===== src/rtl/udt_encode.sv =====
// UDT transmit framer: emits a {type,info} header beat followed by the optional
// payload, with a single-stage output register and truncation at MAX_BEATS.
module udt_encode #(
  parameter int unsigned MAX_BEATS = 188,
  parameter int unsigned CNT_W     = 32
) (
  input  logic             clk,
  input  logic             core_rst_n,
  input  logic             hdr_valid,
  output logic             hdr_ready,
  input  logic [15:0]      hdr_type,
  input  logic [47:0]      hdr_info,
  input  logic             hdr_nopay,
  input  logic             in_tvalid,
  output logic             in_tready,
  input  logic [63:0]      in_tdata,
  input  logic [7:0]       in_tkeep,
  input  logic             in_tlast,
  output logic             out_tvalid,
  input  logic             out_tready,
  output logic [63:0]      out_tdata,
  output logic [7:0]       out_tkeep,
  output logic             out_tlast,
  output logic [CNT_W-1:0] pkt_cnt,
  output logic             trunc_err
);

  localparam int unsigned BW = $clog2(MAX_BEATS + 1);
  localparam logic [BW-1:0] LAST_IDX = BW'(MAX_BEATS - 1);

  typedef enum logic [1:0] {IDLE, BODY, DROP} state_e;

  state_e           state_q;
  logic [BW-1:0]    beat_cnt_q;
  logic             out_tvalid_q;
  logic [63:0]      out_tdata_q;
  logic [7:0]       out_tkeep_q;
  logic             out_tlast_q;
  logic [CNT_W-1:0] pkt_cnt_q;
  logic             trunc_err_q;

  logic adv;
  logic hdr_fire;
  logic in_fire;
  logic out_fire;

  assign adv      = !out_tvalid_q || out_tready;
  assign hdr_fire = hdr_valid && hdr_ready;
  assign in_fire  = in_tvalid && in_tready;
  assign out_fire = out_tvalid_q && out_tready;

  always_comb begin
    hdr_ready = 1'b0;
    in_tready = 1'b0;
    case (state_q)
      IDLE:    hdr_ready = adv;
      BODY:    in_tready = adv;
      DROP:    in_tready = 1'b1;
      default: ;
    endcase
  end

  always_ff @(posedge clk or negedge core_rst_n) begin
    if (!core_rst_n) begin
      state_q      <= IDLE;
      beat_cnt_q   <= '0;
      out_tvalid_q <= 1'b0;
      out_tdata_q  <= '0;
      out_tkeep_q  <= '0;
      out_tlast_q  <= 1'b0;
      pkt_cnt_q    <= '0;
      trunc_err_q  <= 1'b0;
    end else begin
      trunc_err_q <= 1'b0;
      if (out_fire && out_tlast_q) pkt_cnt_q <= pkt_cnt_q + CNT_W'(1);
      case (state_q)
        IDLE: begin
          if (hdr_fire) begin
            out_tvalid_q <= 1'b1;
            out_tdata_q  <= {hdr_type, hdr_info};
            out_tkeep_q  <= '1;
            out_tlast_q  <= hdr_nopay;
            beat_cnt_q   <= '0;
            state_q      <= hdr_nopay ? IDLE : BODY;
          end else if (adv) begin
            out_tvalid_q <= 1'b0;
          end
        end
        BODY: begin
          if (in_fire) begin
            out_tvalid_q <= 1'b1;
            out_tdata_q  <= in_tdata;
            out_tkeep_q  <= in_tkeep;
            out_tlast_q  <= in_tlast || (beat_cnt_q == LAST_IDX);
            beat_cnt_q   <= beat_cnt_q + BW'(1);
            // A natural tlast on the final allowed beat is not a truncation.
            if (in_tlast) begin
              state_q <= IDLE;
            end else if (beat_cnt_q == LAST_IDX) begin
              trunc_err_q <= 1'b1;
              state_q     <= DROP;
            end
          end else if (adv) begin
            out_tvalid_q <= 1'b0;
          end
        end
        DROP: begin
          if (adv) out_tvalid_q <= 1'b0;
          if (in_fire && in_tlast) state_q <= IDLE;
        end
        default: state_q <= IDLE;
      endcase
    end
  end

  assign out_tvalid = out_tvalid_q;
  assign out_tdata  = out_tdata_q;
  assign out_tkeep  = out_tkeep_q;
  assign out_tlast  = out_tlast_q;
  assign pkt_cnt    = pkt_cnt_q;
  assign trunc_err  = trunc_err_q;

endmodule


===== config.mk =====
export PLATFORM = ihp-sg13g2
export DESIGN_NAME = udt_encode
export DESIGN_NICKNAME = d
export VERILOG_FILES = /design/src/rtl/udt_encode.sv
export SDC_FILE = /design/constraint.sdc
export NUM_CORES = 1
export LEC_CHECK = 0
export BUFFER_PORTS_ARGS = -buffer_cell sg13g2_buf_2
export CAP_MARGIN = 20
export CORE_MARGIN = 20
export CORE_UTILIZATION = 54
export CTS_BUF_LIST = sg13g2_buf_4
export DETAILED_ROUTE_END_ITERATION = 10
export GPL_TIMING_DRIVEN = 0
export HOLD_SLACK_MARGIN = 0.02
export PLACE_DENSITY_LB_ADDON = 0.25
export SLEW_MARGIN = 15
export SYNTH_ARGS = -nofsm -noshare
export SYNTH_HDL_FRONTEND = slang
export SYNTH_SLANG_ARGS = --single-unit

===== constraint.sdc =====
create_clock -name clk -period 2.5 [get_ports clk]
set_input_delay 0 -clock clk [delete_from_list [all_inputs] [get_ports clk]]
set_output_delay 0 -clock clk [all_outputs]
set_load 0.02 [all_outputs]

==> impl_results.md, run 1 <==
* All-Layer GR Usage at 14.98%
* Area growth, synth to finish at 58.17%
* Syn Inst Count at 585
* Multiplexer area fraction after synthesis at 0.3655%
* Ys Warns at 1
* Clock latency on the worst-skew pair at 0.38 ns
* # rows at 35
* R2r endpoint: out_tdata[50]
* Max FO, Critical Path at 8
* DP Area at 12580 µm²
* Detailed-route via count at 6713
* Pins Over Slew Limit at 0
* Max Clk Rate at 0.4748 GHz
* Most used DFF post-synth: dfrbpq_1
* Peak VDD IR at 6.834 mV
* Die Area at 30830 µm²
* Leak at 306.7 nW
* Top Ports at 252
* R2R Setup Slk at 0.39 ns
* Routed WL per cell at 32.02 µm
* Outcome: finished with violations
* Diode count at 0
* Relative slew slack at 84.99%
* Simple-gate portion of the synthesized area at 18.44%
* Largest net degree at the start of global routing at 17
* Failing checks: fanout limit
* IO Port Bufs at 251
* Root Buffer: buf_4
* FF-to-FF path depth at 11
* Initial Util at 55.44%
* Worst hold path type: input port to async pin
* Vias in the first global route at 6561
* CP top delay family: buffers and inverters
* DP HPWL at 21640 µm
* Post-synthesis cell type count at 26
* Core area at 17910 µm²
* Fin crit share at 84.25%
* Final instance area at 15700 µm²
* Grt ovf at 0
* Post-layout util at 87.69%
* Critical path capture point type: flop
* Detailed router's first-iteration violation count at 541
* P per Cell Area at 479.6 nW/µm²
* Initial antenna violation count at 0
* Post-synthesis sequential area ratio at 57.73%
* Cell mode on critical path: buf_1
* CTS Buf Count at 49
* Synth Net Count at 728
* #FFs+latches synth at 117
* Fillcell total at 519
* Max Cap Viol at 0
* Compound-Gate Fraction of Synth Area at 14.53%
* Commonest non-fill, non-tap cell in the layout: buf_2
* Die height at 175.6 µm
* Crit Path Class: flop to flop
* CTS tree: built
* Final Hold Viols at 0
* Post-route DRC at 0
* Antenna-violating nets left at 0
* CP arrival at 2.35 ns
* Mapped Avg Cell Area at 16.97 µm²
* Die Wd at 175.6 µm
* Setup TNS Final at 0 ns
* Drt pass-1 iters at 5
* Worst Max-Slew Pin Slew at 0.3764 ns
* WP buf/inv at 7
* Worst Skew at 0.01093 ns
* CP max-delay cell: dlygate4sd3_1
* CP required at 2.74 ns
* Dpl ws at 0.7986 ns
* XOR/XNOR Fraction of Synth Area at 4.679%
* RSZ-0062 raised after global routing: no
* Post-synth design cell area at 9928 µm²
* WL final at 35000 µm
* Placer congestion estimate at 0.6234
* Largest family of logic cells by synthesized area: simple AND/OR/NAND/NOR gates
* Setup violations, final at 0
* Clock slew at reported path FFs at 0.04 ns
* Crit path launch type: flop
* Hold_ws at 0.1400 ns
* First-pass GRT wire length at 51330 µm
* Share of cells above drive strength 1 at 27.72%
* Setup WS post-layout at 0.3937 ns
* Number of tapcells at 0
* Worst-path cell chain: buf_1, nor2b_1, buf_1, buf_1, buf_1, buf_1, buf_1, and2_1, a21oi_1, dlygate4sd3_1, o21ai_1
* Nets at 1227
* Clock Sinks at 117
* Via/cell ratio at 6.142
* Min cycle time layout at 2.106 ns
* Most frequent cells in the layout: 252 x buf_2, 143 x dlygate4sd3_1, 117 x dfrbpq_1
* CP max stage delay at 0.43 ns
* Pins over their fanout limit at 1
* H-tree depth at 5
* Longest Clk Path Bufs at 3
* Worst R2R Start: state_q[0]
==> kinds of logic (layout without fill, tap and decap cells) <==
kind of cell	after synthesis	in the layout
muxes	2	2
buffers and inverters	64	572
AOI/OAI and AO/OA	157	157
xor gates and xnor gates	32	32
and+or+nand+nor	213	213
DFF	117	117
==> worst register-to-register path, delay by kind of cell, from the launching register on <==
kind | cells | stage delay, ns
AND/OR/NAND/NOR | 2 | 0.27
buffers and inverters | 7 | 1.37
AO/OA/AOI/OAI | 2 | 0.17
flip-flops | 1 | 0.17
==> registers in the layout (all words and copies together), names as in the netlist <==
name / cells
out_tkeep: 8
out_tvalid: 1
out_tdata: 64
beat_cnt_q: 8
pkt_cnt: 32
trunc_err: 1
out_tlast: 1
state_q: 2
==> final cells by class <==
cell class                      count  area, µm²  area share (%)
Multi-Input combinational cell    404       3774           24.03
Clock buffer                       49      711.2           4.529
Clock inverter                     11      59.88          0.3813
Sequential cell                   117       5732           36.50
Inverter                           24      130.6          0.8319
Buffer                             40      292.1           1.860
Timing Repair Buffer              448       5004           31.87
==> metrics by stage <==
stage,instances,power (mW)
after CTS,1090,7.307
after global placement,836,5.469
after floorplan,585,4.654
after detailed placement,887,5.628
final,1093,7.532
after global routing,1093,7.829
==> cell usage after synthesis (9+ instances only) <==
cell type | count | area share, %
a21oi_1 | 69 | 6.3
and2_1 | 68 | 6.2
nor2_1 | 14 | 1.0
nand2_1 | 80 | 5.8
xnor2_1 | 24 | 3.5
inv_1 | 24 | 1.3
o21ai_1 | 79 | 7.2
nand3_1 | 14 | 1.3
dfrbpq_1 | 117 | 58
nor3_1 | 9 | 0.82
buf_1 | 39 | 2.9
==> worst max-delay path by stage <==
stage / from / end / slack, ns / depth (start not counted)
2_1_floorplan: out_tvalid / pkt_cnt[30] / 1.10 / 6
3_3_place_gp: core_rst_n / out_tdata[41] / 0.89 / 1
3_5_place_dp: state_q[0] / beat_cnt_q[3] / 0.80 / 9
4_1_cts: state_q[0] / out_tdata[55] / 0.57 / 10
5_1_grt: state_q[0] / out_tdata[57] / 0.24 / 11
6_report: state_q[0] / out_tdata[50] / 0.39 / 11
==> routing by layer <==
| layer | wire [µm] | global-route usage, % |
|---|---|---|
| Metal3 | 13380 | 19.32 |
| Metal5 | 0 | 0 |
| Metal2 | 18310 | 41.17 |
| Metal4 | 3306 | 2.429 |
==> power by group <==
group | total, mW | switching [mW] | internal [mW]
registers | 3.64 | 0.252 | 3.38
clock network | 1.28 | 0.550 | 0.726
logic | 2.62 | 1.45 | 1.17
total | 7.53 | 2.25 | 5.28
==> repair_timing <==
| item | CTS | global route |
|---|---|---|
| setup buffers | 0 | 0 |
| hold buffers | 143 | 0 |
| resized for setup | 0 | 0 |
| setup endpoints to repair | 0 | 0 |
| hold endpoints to repair | 85 | 0 |
No activity file was read; power rests on OpenSTA's default activity.
==> inputs of run 2 (changes only) <==
CORE_UTILIZATION = 50   (was 54)
clock period = 2 ns   (was 2.5 ns; I/O delays follow)
==> impl_results.md, run 2 (synthesis results as in run 1) <==
* Detailed-route via count at 6538 (was 6713)
* DP HPWL at 21430 µm (was 21640 µm)
* Leak at 368.1 nW (was 306.7 nW)
* R2r endpoint: out_tdata[52] (was out_tdata[50])
* Worst Max-Slew Pin Slew at 0.3910 ns (was 0.3764 ns)
* DP Area at 12600 µm² (was 12580 µm²)
* Core area at 19140 µm² (was 17910 µm²)
* P per Cell Area at 597.2 nW/µm² (was 479.6 nW/µm²)
* Clock Sinks at 117 (unchanged)
* Die height at 180.9 µm (was 175.6 µm)
* Postcts setup bufs at 0 (unchanged)
* Initial Util at 51.88% (was 55.44%)
* Share of cells above drive strength 1 at 28.48% (was 27.72%)
* Worst hold path type: input port to async pin (unchanged)
* Cell mode on critical path: buf_1 (unchanged)
* H-tree depth at 5 (unchanged)
* Die Area at 32730 µm² (was 30830 µm²)
* CP top delay family: buffers and inverters (unchanged)
* IO Port Bufs at 251 (unchanged)
* Max Clk Rate at 0.5419 GHz (was 0.4748 GHz)
* First-pass GRT wire length at 50180 µm (was 51330 µm)
* Max reg flops at 64 (unchanged)
* Worst Skew at 0.01291 ns (was 0.01093 ns)
* Top Ports at 252 (unchanged)
* Diode count at 0 (unchanged)
* Antenna-violating nets left at 0 (unchanged)
* Initial antenna violation count at 0 (unchanged)
* FF-to-FF path depth at 11 (unchanged)
* CTS Buf Count at 49 (unchanged)
* Crit path launch type: flop (unchanged)
* Vias in the first global route at 6405 (was 6561)
* Dpl cells at 890 (was 887)
* Drt pass-1 iters at 4 (was 5)
* Grt ovf at 0 (unchanged)
* All-Layer GR Usage at 13.63% (was 14.98%)
* Peak VDD IR at 7.513 mV (was 6.834 mV)
* Max FO, Critical Path at 8 (unchanged)
* Post-route DRC at 0 (unchanged)
* Pins over their fanout limit at 1 (unchanged)
* Detailed router's first-iteration violation count at 480 (was 541)
* Fin crit share at 92.27% (was 84.25%)
* CTS tree: built (unchanged)
* RSZ-0062 raised after global routing: no (unchanged)
* # rows at 36 (was 35)
* Largest net degree at the start of global routing at 17 (unchanged)
* Clock latency on the worst-skew pair at 0.39 ns (was 0.38 ns)
* Metal2 WL at 18270 µm (was 18310 µm)
* CP required at 2.24 ns (was 2.74 ns)
* Nets at 1226 (was 1227)
* Critical path capture point type: flop (unchanged)
* WL final at 33980 µm (was 35000 µm)
* Post-Layout Cell Count at 1092 (was 1093)
* Clock slew at reported path FFs at 0.04 ns (about the same)
* Area growth, synth to finish at 58.26% (was 58.17%)
* Placer congestion estimate at 0.6359 (was 0.6234)
* CP max stage delay at 0.42 ns (was 0.43 ns)
* Root Buffer: buf_4 (unchanged)
* Setup violations, final at 0 (unchanged)
* Routed WL per cell at 31.12 µm (was 32.02 µm)
* CP Depth at 11 (unchanged)
* CP max-delay cell: dlygate4sd3_1 (unchanged)
* WP buf/inv at 7 (unchanged)
* CP arrival at 2.09 ns (was 2.35 ns)
* Crit Path Class: flop to flop (unchanged)
* Relative slew slack at 84.41% (was 84.99%)
* Most frequent cells in the layout: 258 x buf_2, 143 x dlygate4sd3_1, 116 x dfrbpq_1 (was 252 x buf_2, 143 x dlygate4sd3_1, 117 x dfrbpq_1)
* Via/cell ratio at 5.987 (was 6.142)
* WL Metal4 at 2755 µm (was 3306 µm)
* Final instance area at 15710 µm² (was 15700 µm²)
* WL Metal3 at 12950 µm (was 13380 µm)
* Setup TNS Final at 0 ns (unchanged)
* Max Cap Viol at 0 (unchanged)
* Pins Over Slew Limit at 0 (unchanged)
* Fillcell total at 682 (was 519)
* R2R Setup Slk at 0.15 ns (was 0.39 ns)
* Final Hold Viols at 0 (unchanged)
* Longest Clk Path Bufs at 3 (unchanged)
* Number of tapcells at 0 (unchanged)
* Commonest non-fill, non-tap cell in the layout: buf_2 (unchanged)
* Worst-path cell chain: buf_1, nor2b_1, buf_1, buf_1, buf_2, buf_1, buf_2, and2_1, a21oi_1, dlygate4sd3_1, o21ai_1 (was buf_1, nor2b_1, buf_1, buf_1, buf_1, buf_1, buf_1, and2_1, a21oi_1, dlygate4sd3_1, o21ai_1)
* Failing checks: fanout limit (unchanged)
* Die Wd at 180.9 µm (was 175.6 µm)
* Min cycle time layout at 1.845 ns (was 2.106 ns)
* Outcome: finished with violations (unchanged)
* Worst R2R Start: state_q[1] (was state_q[0])
[run 2: routing by layer]
layer	GRT usage [%]	share of wire [%]	vias to the layer above
Metal1	-	-	3059
Metal2	37.01	54	3119
Metal3	18.02	38	360
Metal4	2.037	8.1	0
Metal5	0	0	-
[run 2: repair_timing]
item | CTS | global route
endpoints found under the hold margin | 86 | 0
resized for setup | 0 | 8
hold buffers | 143 | 0
endpoints found under the setup margin | 0 | 27
[run 2: worst max-delay path by stage]
stage                    start             to
finish              state_q[1]  out_tdata[52]
global route        state_q[1]  out_tdata[52]
CTS                 state_q[0]  out_tdata[58]
detailed placement  state_q[0]  beat_cnt_q[3]
global placement    core_rst_n  out_tdata[39]
floorplan           out_tvalid    pkt_cnt[30]
[run 2: layout make-up]
cell class | instances | area, µm² | share of cell area (%)
Buffer | 39 | 284.9 | 1.813
Clock buffer | 49 | 711.2 | 4.527
Clock inverter | 11 | 59.88 | 0.3811
Inverter | 24 | 130.6 | 0.8314
Multi-Input combinational cell | 404 | 3778 | 24.04
Sequential cell | 117 | 5734 | 36.49
Timing Repair Buffer | 448 | 5015 | 31.92
[run 2: worst min-delay path, stage by stage]
cell and delay [ns]:
buf_2 0.05, buf_1 0.14, buf_1 0.18
[run 2: report_power, final]
part	internal [mW]	switching, mW	total [mW]
Clock	0.908	0.693	1.60
Sequential	4.23	0.316	4.55
Combinational	1.47	1.76	3.23
Total	6.61	2.77	9.38
[run 2: through the flow]
stage                     power [mW]  setup WS, ns  utilization [%]  hold WS, ns
final                          9.384        0.1547            82.10       0.1183
after global routing           9.764       0.01172            82.10       0.1244
after CTS                      9.151       0.01567            82.05       0.1252
after detailed placement       7.034        0.2325            65.82       0.1665
after global placement         6.845        0.3578            63.78       0.1641
after floorplan                5.817        0.5989                -      0.09686
==> inputs of run 3 (changes only) <==
PLACE_DENSITY = 0.83   (was not set)
PLACE_DENSITY_LB_ADDON = not set   (was 0.25)
==> impl_results.md, run 3 (synthesis results as in run 1) <==
* Setup violations, final at 0 (unchanged)
* Clock slew at reported path FFs at 0.04 ns (about the same)
* Outcome: finished with violations (unchanged)
* Fin crit share at 95.77% (was 92.27%)
* Worst Skew at 0.01690 ns (was 0.01291 ns)
* CP arrival at 2.16 ns (was 2.09 ns)
* Max Clk Rate at 0.5221 GHz (was 0.5419 GHz)
* Area growth, synth to finish at 58.85% (was 58.26%)
* Nets at 1229 (was 1226)
* Postcts setup bufs at 0 (unchanged)
* Peak VDD IR at 6.319 mV (was 7.513 mV)
* Setup TNS Final at 0 ns (unchanged)
* Final Hold Viols at 0 (unchanged)
* Sequential share of power at 48.1% (was 48.5%)
* Min cycle time layout at 1.915 ns (was 1.845 ns)
* Routed WL per cell at 33.65 µm (was 31.12 µm)
* Pint at 6.610 mW (was 6.611 mW)
* Worst hold path cell count at 4
* Initial antenna violation count at 0 (unchanged)
* Die height at 180.9 µm (unchanged)
* IO Port Bufs at 251 (unchanged)
* Dpl ws at 0.2757 ns (was 0.2325 ns)
* Max FO, Critical Path at 8 (unchanged)
* Clock latency on the worst-skew pair at 0.39 ns (about the same)
* Share of cells above drive strength 1 at 28.77% (was 28.48%)
* Diode count at 0 (unchanged)
* CTS tree: built (unchanged)
* Placer congestion estimate at 0.6347 (was 0.6359)
* Via/cell ratio at 6.341 (was 5.987)
* Longest Clk Path Bufs at 3 (unchanged)
* Crit Path Class: flop to flop (unchanged)
* DP HPWL at 21950 µm (was 21430 µm)
* Pins over their fanout limit at 1 (unchanged)
* Top Ports at 252 (unchanged)
* CTS Buf Count at 49 (unchanged)
* Die Wd at 180.9 µm (unchanged)
* P per Cell Area at 604.1 nW/µm² (was 597.2 nW/µm²)
* Critical path capture point type: flop (unchanged)
* Grt ovf at 0 (unchanged)
* Max Cap Viol at 0 (unchanged)
* Detailed router's first-iteration violation count at 682 (was 480)
* Overall power at 9.527 mW (was 9.384 mW)
* Leak at 382.3 nW (was 368.1 nW)
* Commonest non-fill, non-tap cell in the layout: buf_2 (unchanged)
* Detailed-route via count at 6943 (was 6538)
* Largest net degree at the start of global routing at 17 (unchanged)
* Clock Sinks at 117 (unchanged)
* Metal2 WL at 19610 µm (was 18270 µm)
* Combinational power share at 34.8% (was 34.5%)
* Worst Hold Launch: in_tkeep[1]
* All-Layer GR Usage at 14.85% (was 13.63%)
* R2r endpoint: out_tdata[60] (was out_tdata[52])
* WL final at 36850 µm (was 33980 µm)
* CP required at 2.24 ns (about the same)
* Max reg flops at 64 (unchanged)
* Antenna-violating nets left at 0 (unchanged)
* Drt pass-1 iters at 5 (was 4)
* Worst hold path type: input port to flop (was input port to async pin)
* WL Metal4 at 3722 µm (was 2755 µm)
* Crit path launch type: flop (unchanged)
* R2R Setup Slk at 0.08 ns (was 0.15 ns)
* WL Metal3 at 13490 µm (was 12950 µm)
* Number of tapcells at 0 (unchanged)
* Clock power share at 17.1% (about the same)
* # rows at 36 (unchanged)
* Post-route DRC at 0 (unchanged)
* H-tree depth at 5 (unchanged)
* Root Buffer: buf_4 (unchanged)
* NetSw at 2.916 mW (was 2.772 mW)
* Failing checks: fanout limit (unchanged)
* Sw Ratio at 30.61% (was 29.54%)
* Core area at 19140 µm² (unchanged)
* Worst R2R Start: state_q[1] (unchanged)
* Relative slew slack at 83.02% (was 84.41%)
* Pins Over Slew Limit at 0 (unchanged)
* First-pass GRT wire length at 53750 µm (was 50180 µm)
* FF-to-FF path depth at 11 (unchanged)
* Most frequent cells in the layout: 260 x buf_2, 145 x dlygate4sd3_1, 116 x dfrbpq_1 (was 258 x buf_2, 143 x dlygate4sd3_1, 116 x dfrbpq_1)
* Setup WS post-layout at 0.08465 ns (was 0.1547 ns)
* Vias in the first global route at 6675 (was 6405)
* Die Area at 32730 µm² (unchanged)
* Initial Util at 51.88% (unchanged)
* Hold EP: out_tkeep[1]
* Fillcell total at 604 (was 682)
* Worst Max-Slew Pin Slew at 0.4259 ns (was 0.3910 ns)
==> run 3: through the flow <==
step	instance area [µm²]	util, %	std cells	hold WS (ns)
after floorplan	9928	-	585	0.09686
after global placement	12210	63.78	836	0.1619
after detailed placement	12590	65.79	889	0.1664
after CTS	15730	82.19	1094	0.1440
final	15770	82.40	1095	0.1772
after global routing	15770	82.40	1095	0.1486
==> run 3: critical path, stage by stage (launching register included) <==
cell           delay [ns]
dfrbpq_1             0.17
buf_1                0.13
nor2b_1              0.08
buf_2                0.12
buf_1                0.14
buf_4                0.15
buf_1                0.12
buf_1                0.19
and2_1               0.13
a21oi_1              0.04
dlygate4sd3_1        0.39
o21ai_1              0.12
==> run 3: final cells by class <==
cell class              count  area, µm²  share of cell area (%)
inverters                  24      130.6                  0.8283
plain buffers              39      288.5                   1.829
clock buffers              49      711.2                   4.510
flip-flops and latches    117       5734                   36.36
repair buffers            451       5069                   32.14
clock inverters            11      59.88                  0.3797
multi-input cells         404       3778                   23.95
==> run 3: routing by layer <==
layer   up-vias  share of wire, %  GRT usage, %
Metal1     3060                 -             -
Metal2     3371                53         42.70
Metal3      508                37         18.49
Metal5        -             0.062             0
Metal4        4                10         1.326
==> run 3: worst max path at each step <==
stage	from	to	slack [ns]
3_3_place_gp	core_rst_n	pkt_cnt[25]	0.37
2_1_floorplan	out_tvalid	pkt_cnt[30]	0.60
5_1_grt	state_q[1]	out_tdata[48]	-0.002
4_1_cts	state_q[0]	out_tdata[7]	0.008
3_5_place_dp	state_q[0]	beat_cnt_q[3]	0.28
6_report	state_q[1]	out_tdata[60]	0.08
==> run 3: power groups by stage <==
| stage | Combinational, mW | Sequential [mW] | Clock (mW) |
|---|---|---|---|
| floorplan | 0.899 | 4.92 | 0 |
| global placement | 2.33 | 4.51 | 0 |
| global route | 3.51 | 4.62 | 1.74 |
| detailed placement | 2.51 | 4.53 | 0 |
| finish | 3.32 | 4.58 | 1.63 |
| CTS | 3.06 | 4.51 | 1.57 |
==> run 3: what timing repair did <==
item / CTS / global route
endpoints found under the setup margin: 0 / 26
hold buffers: 145 / 0
endpoints found under the hold margin: 84 / 0
resized for setup: 0 / 14
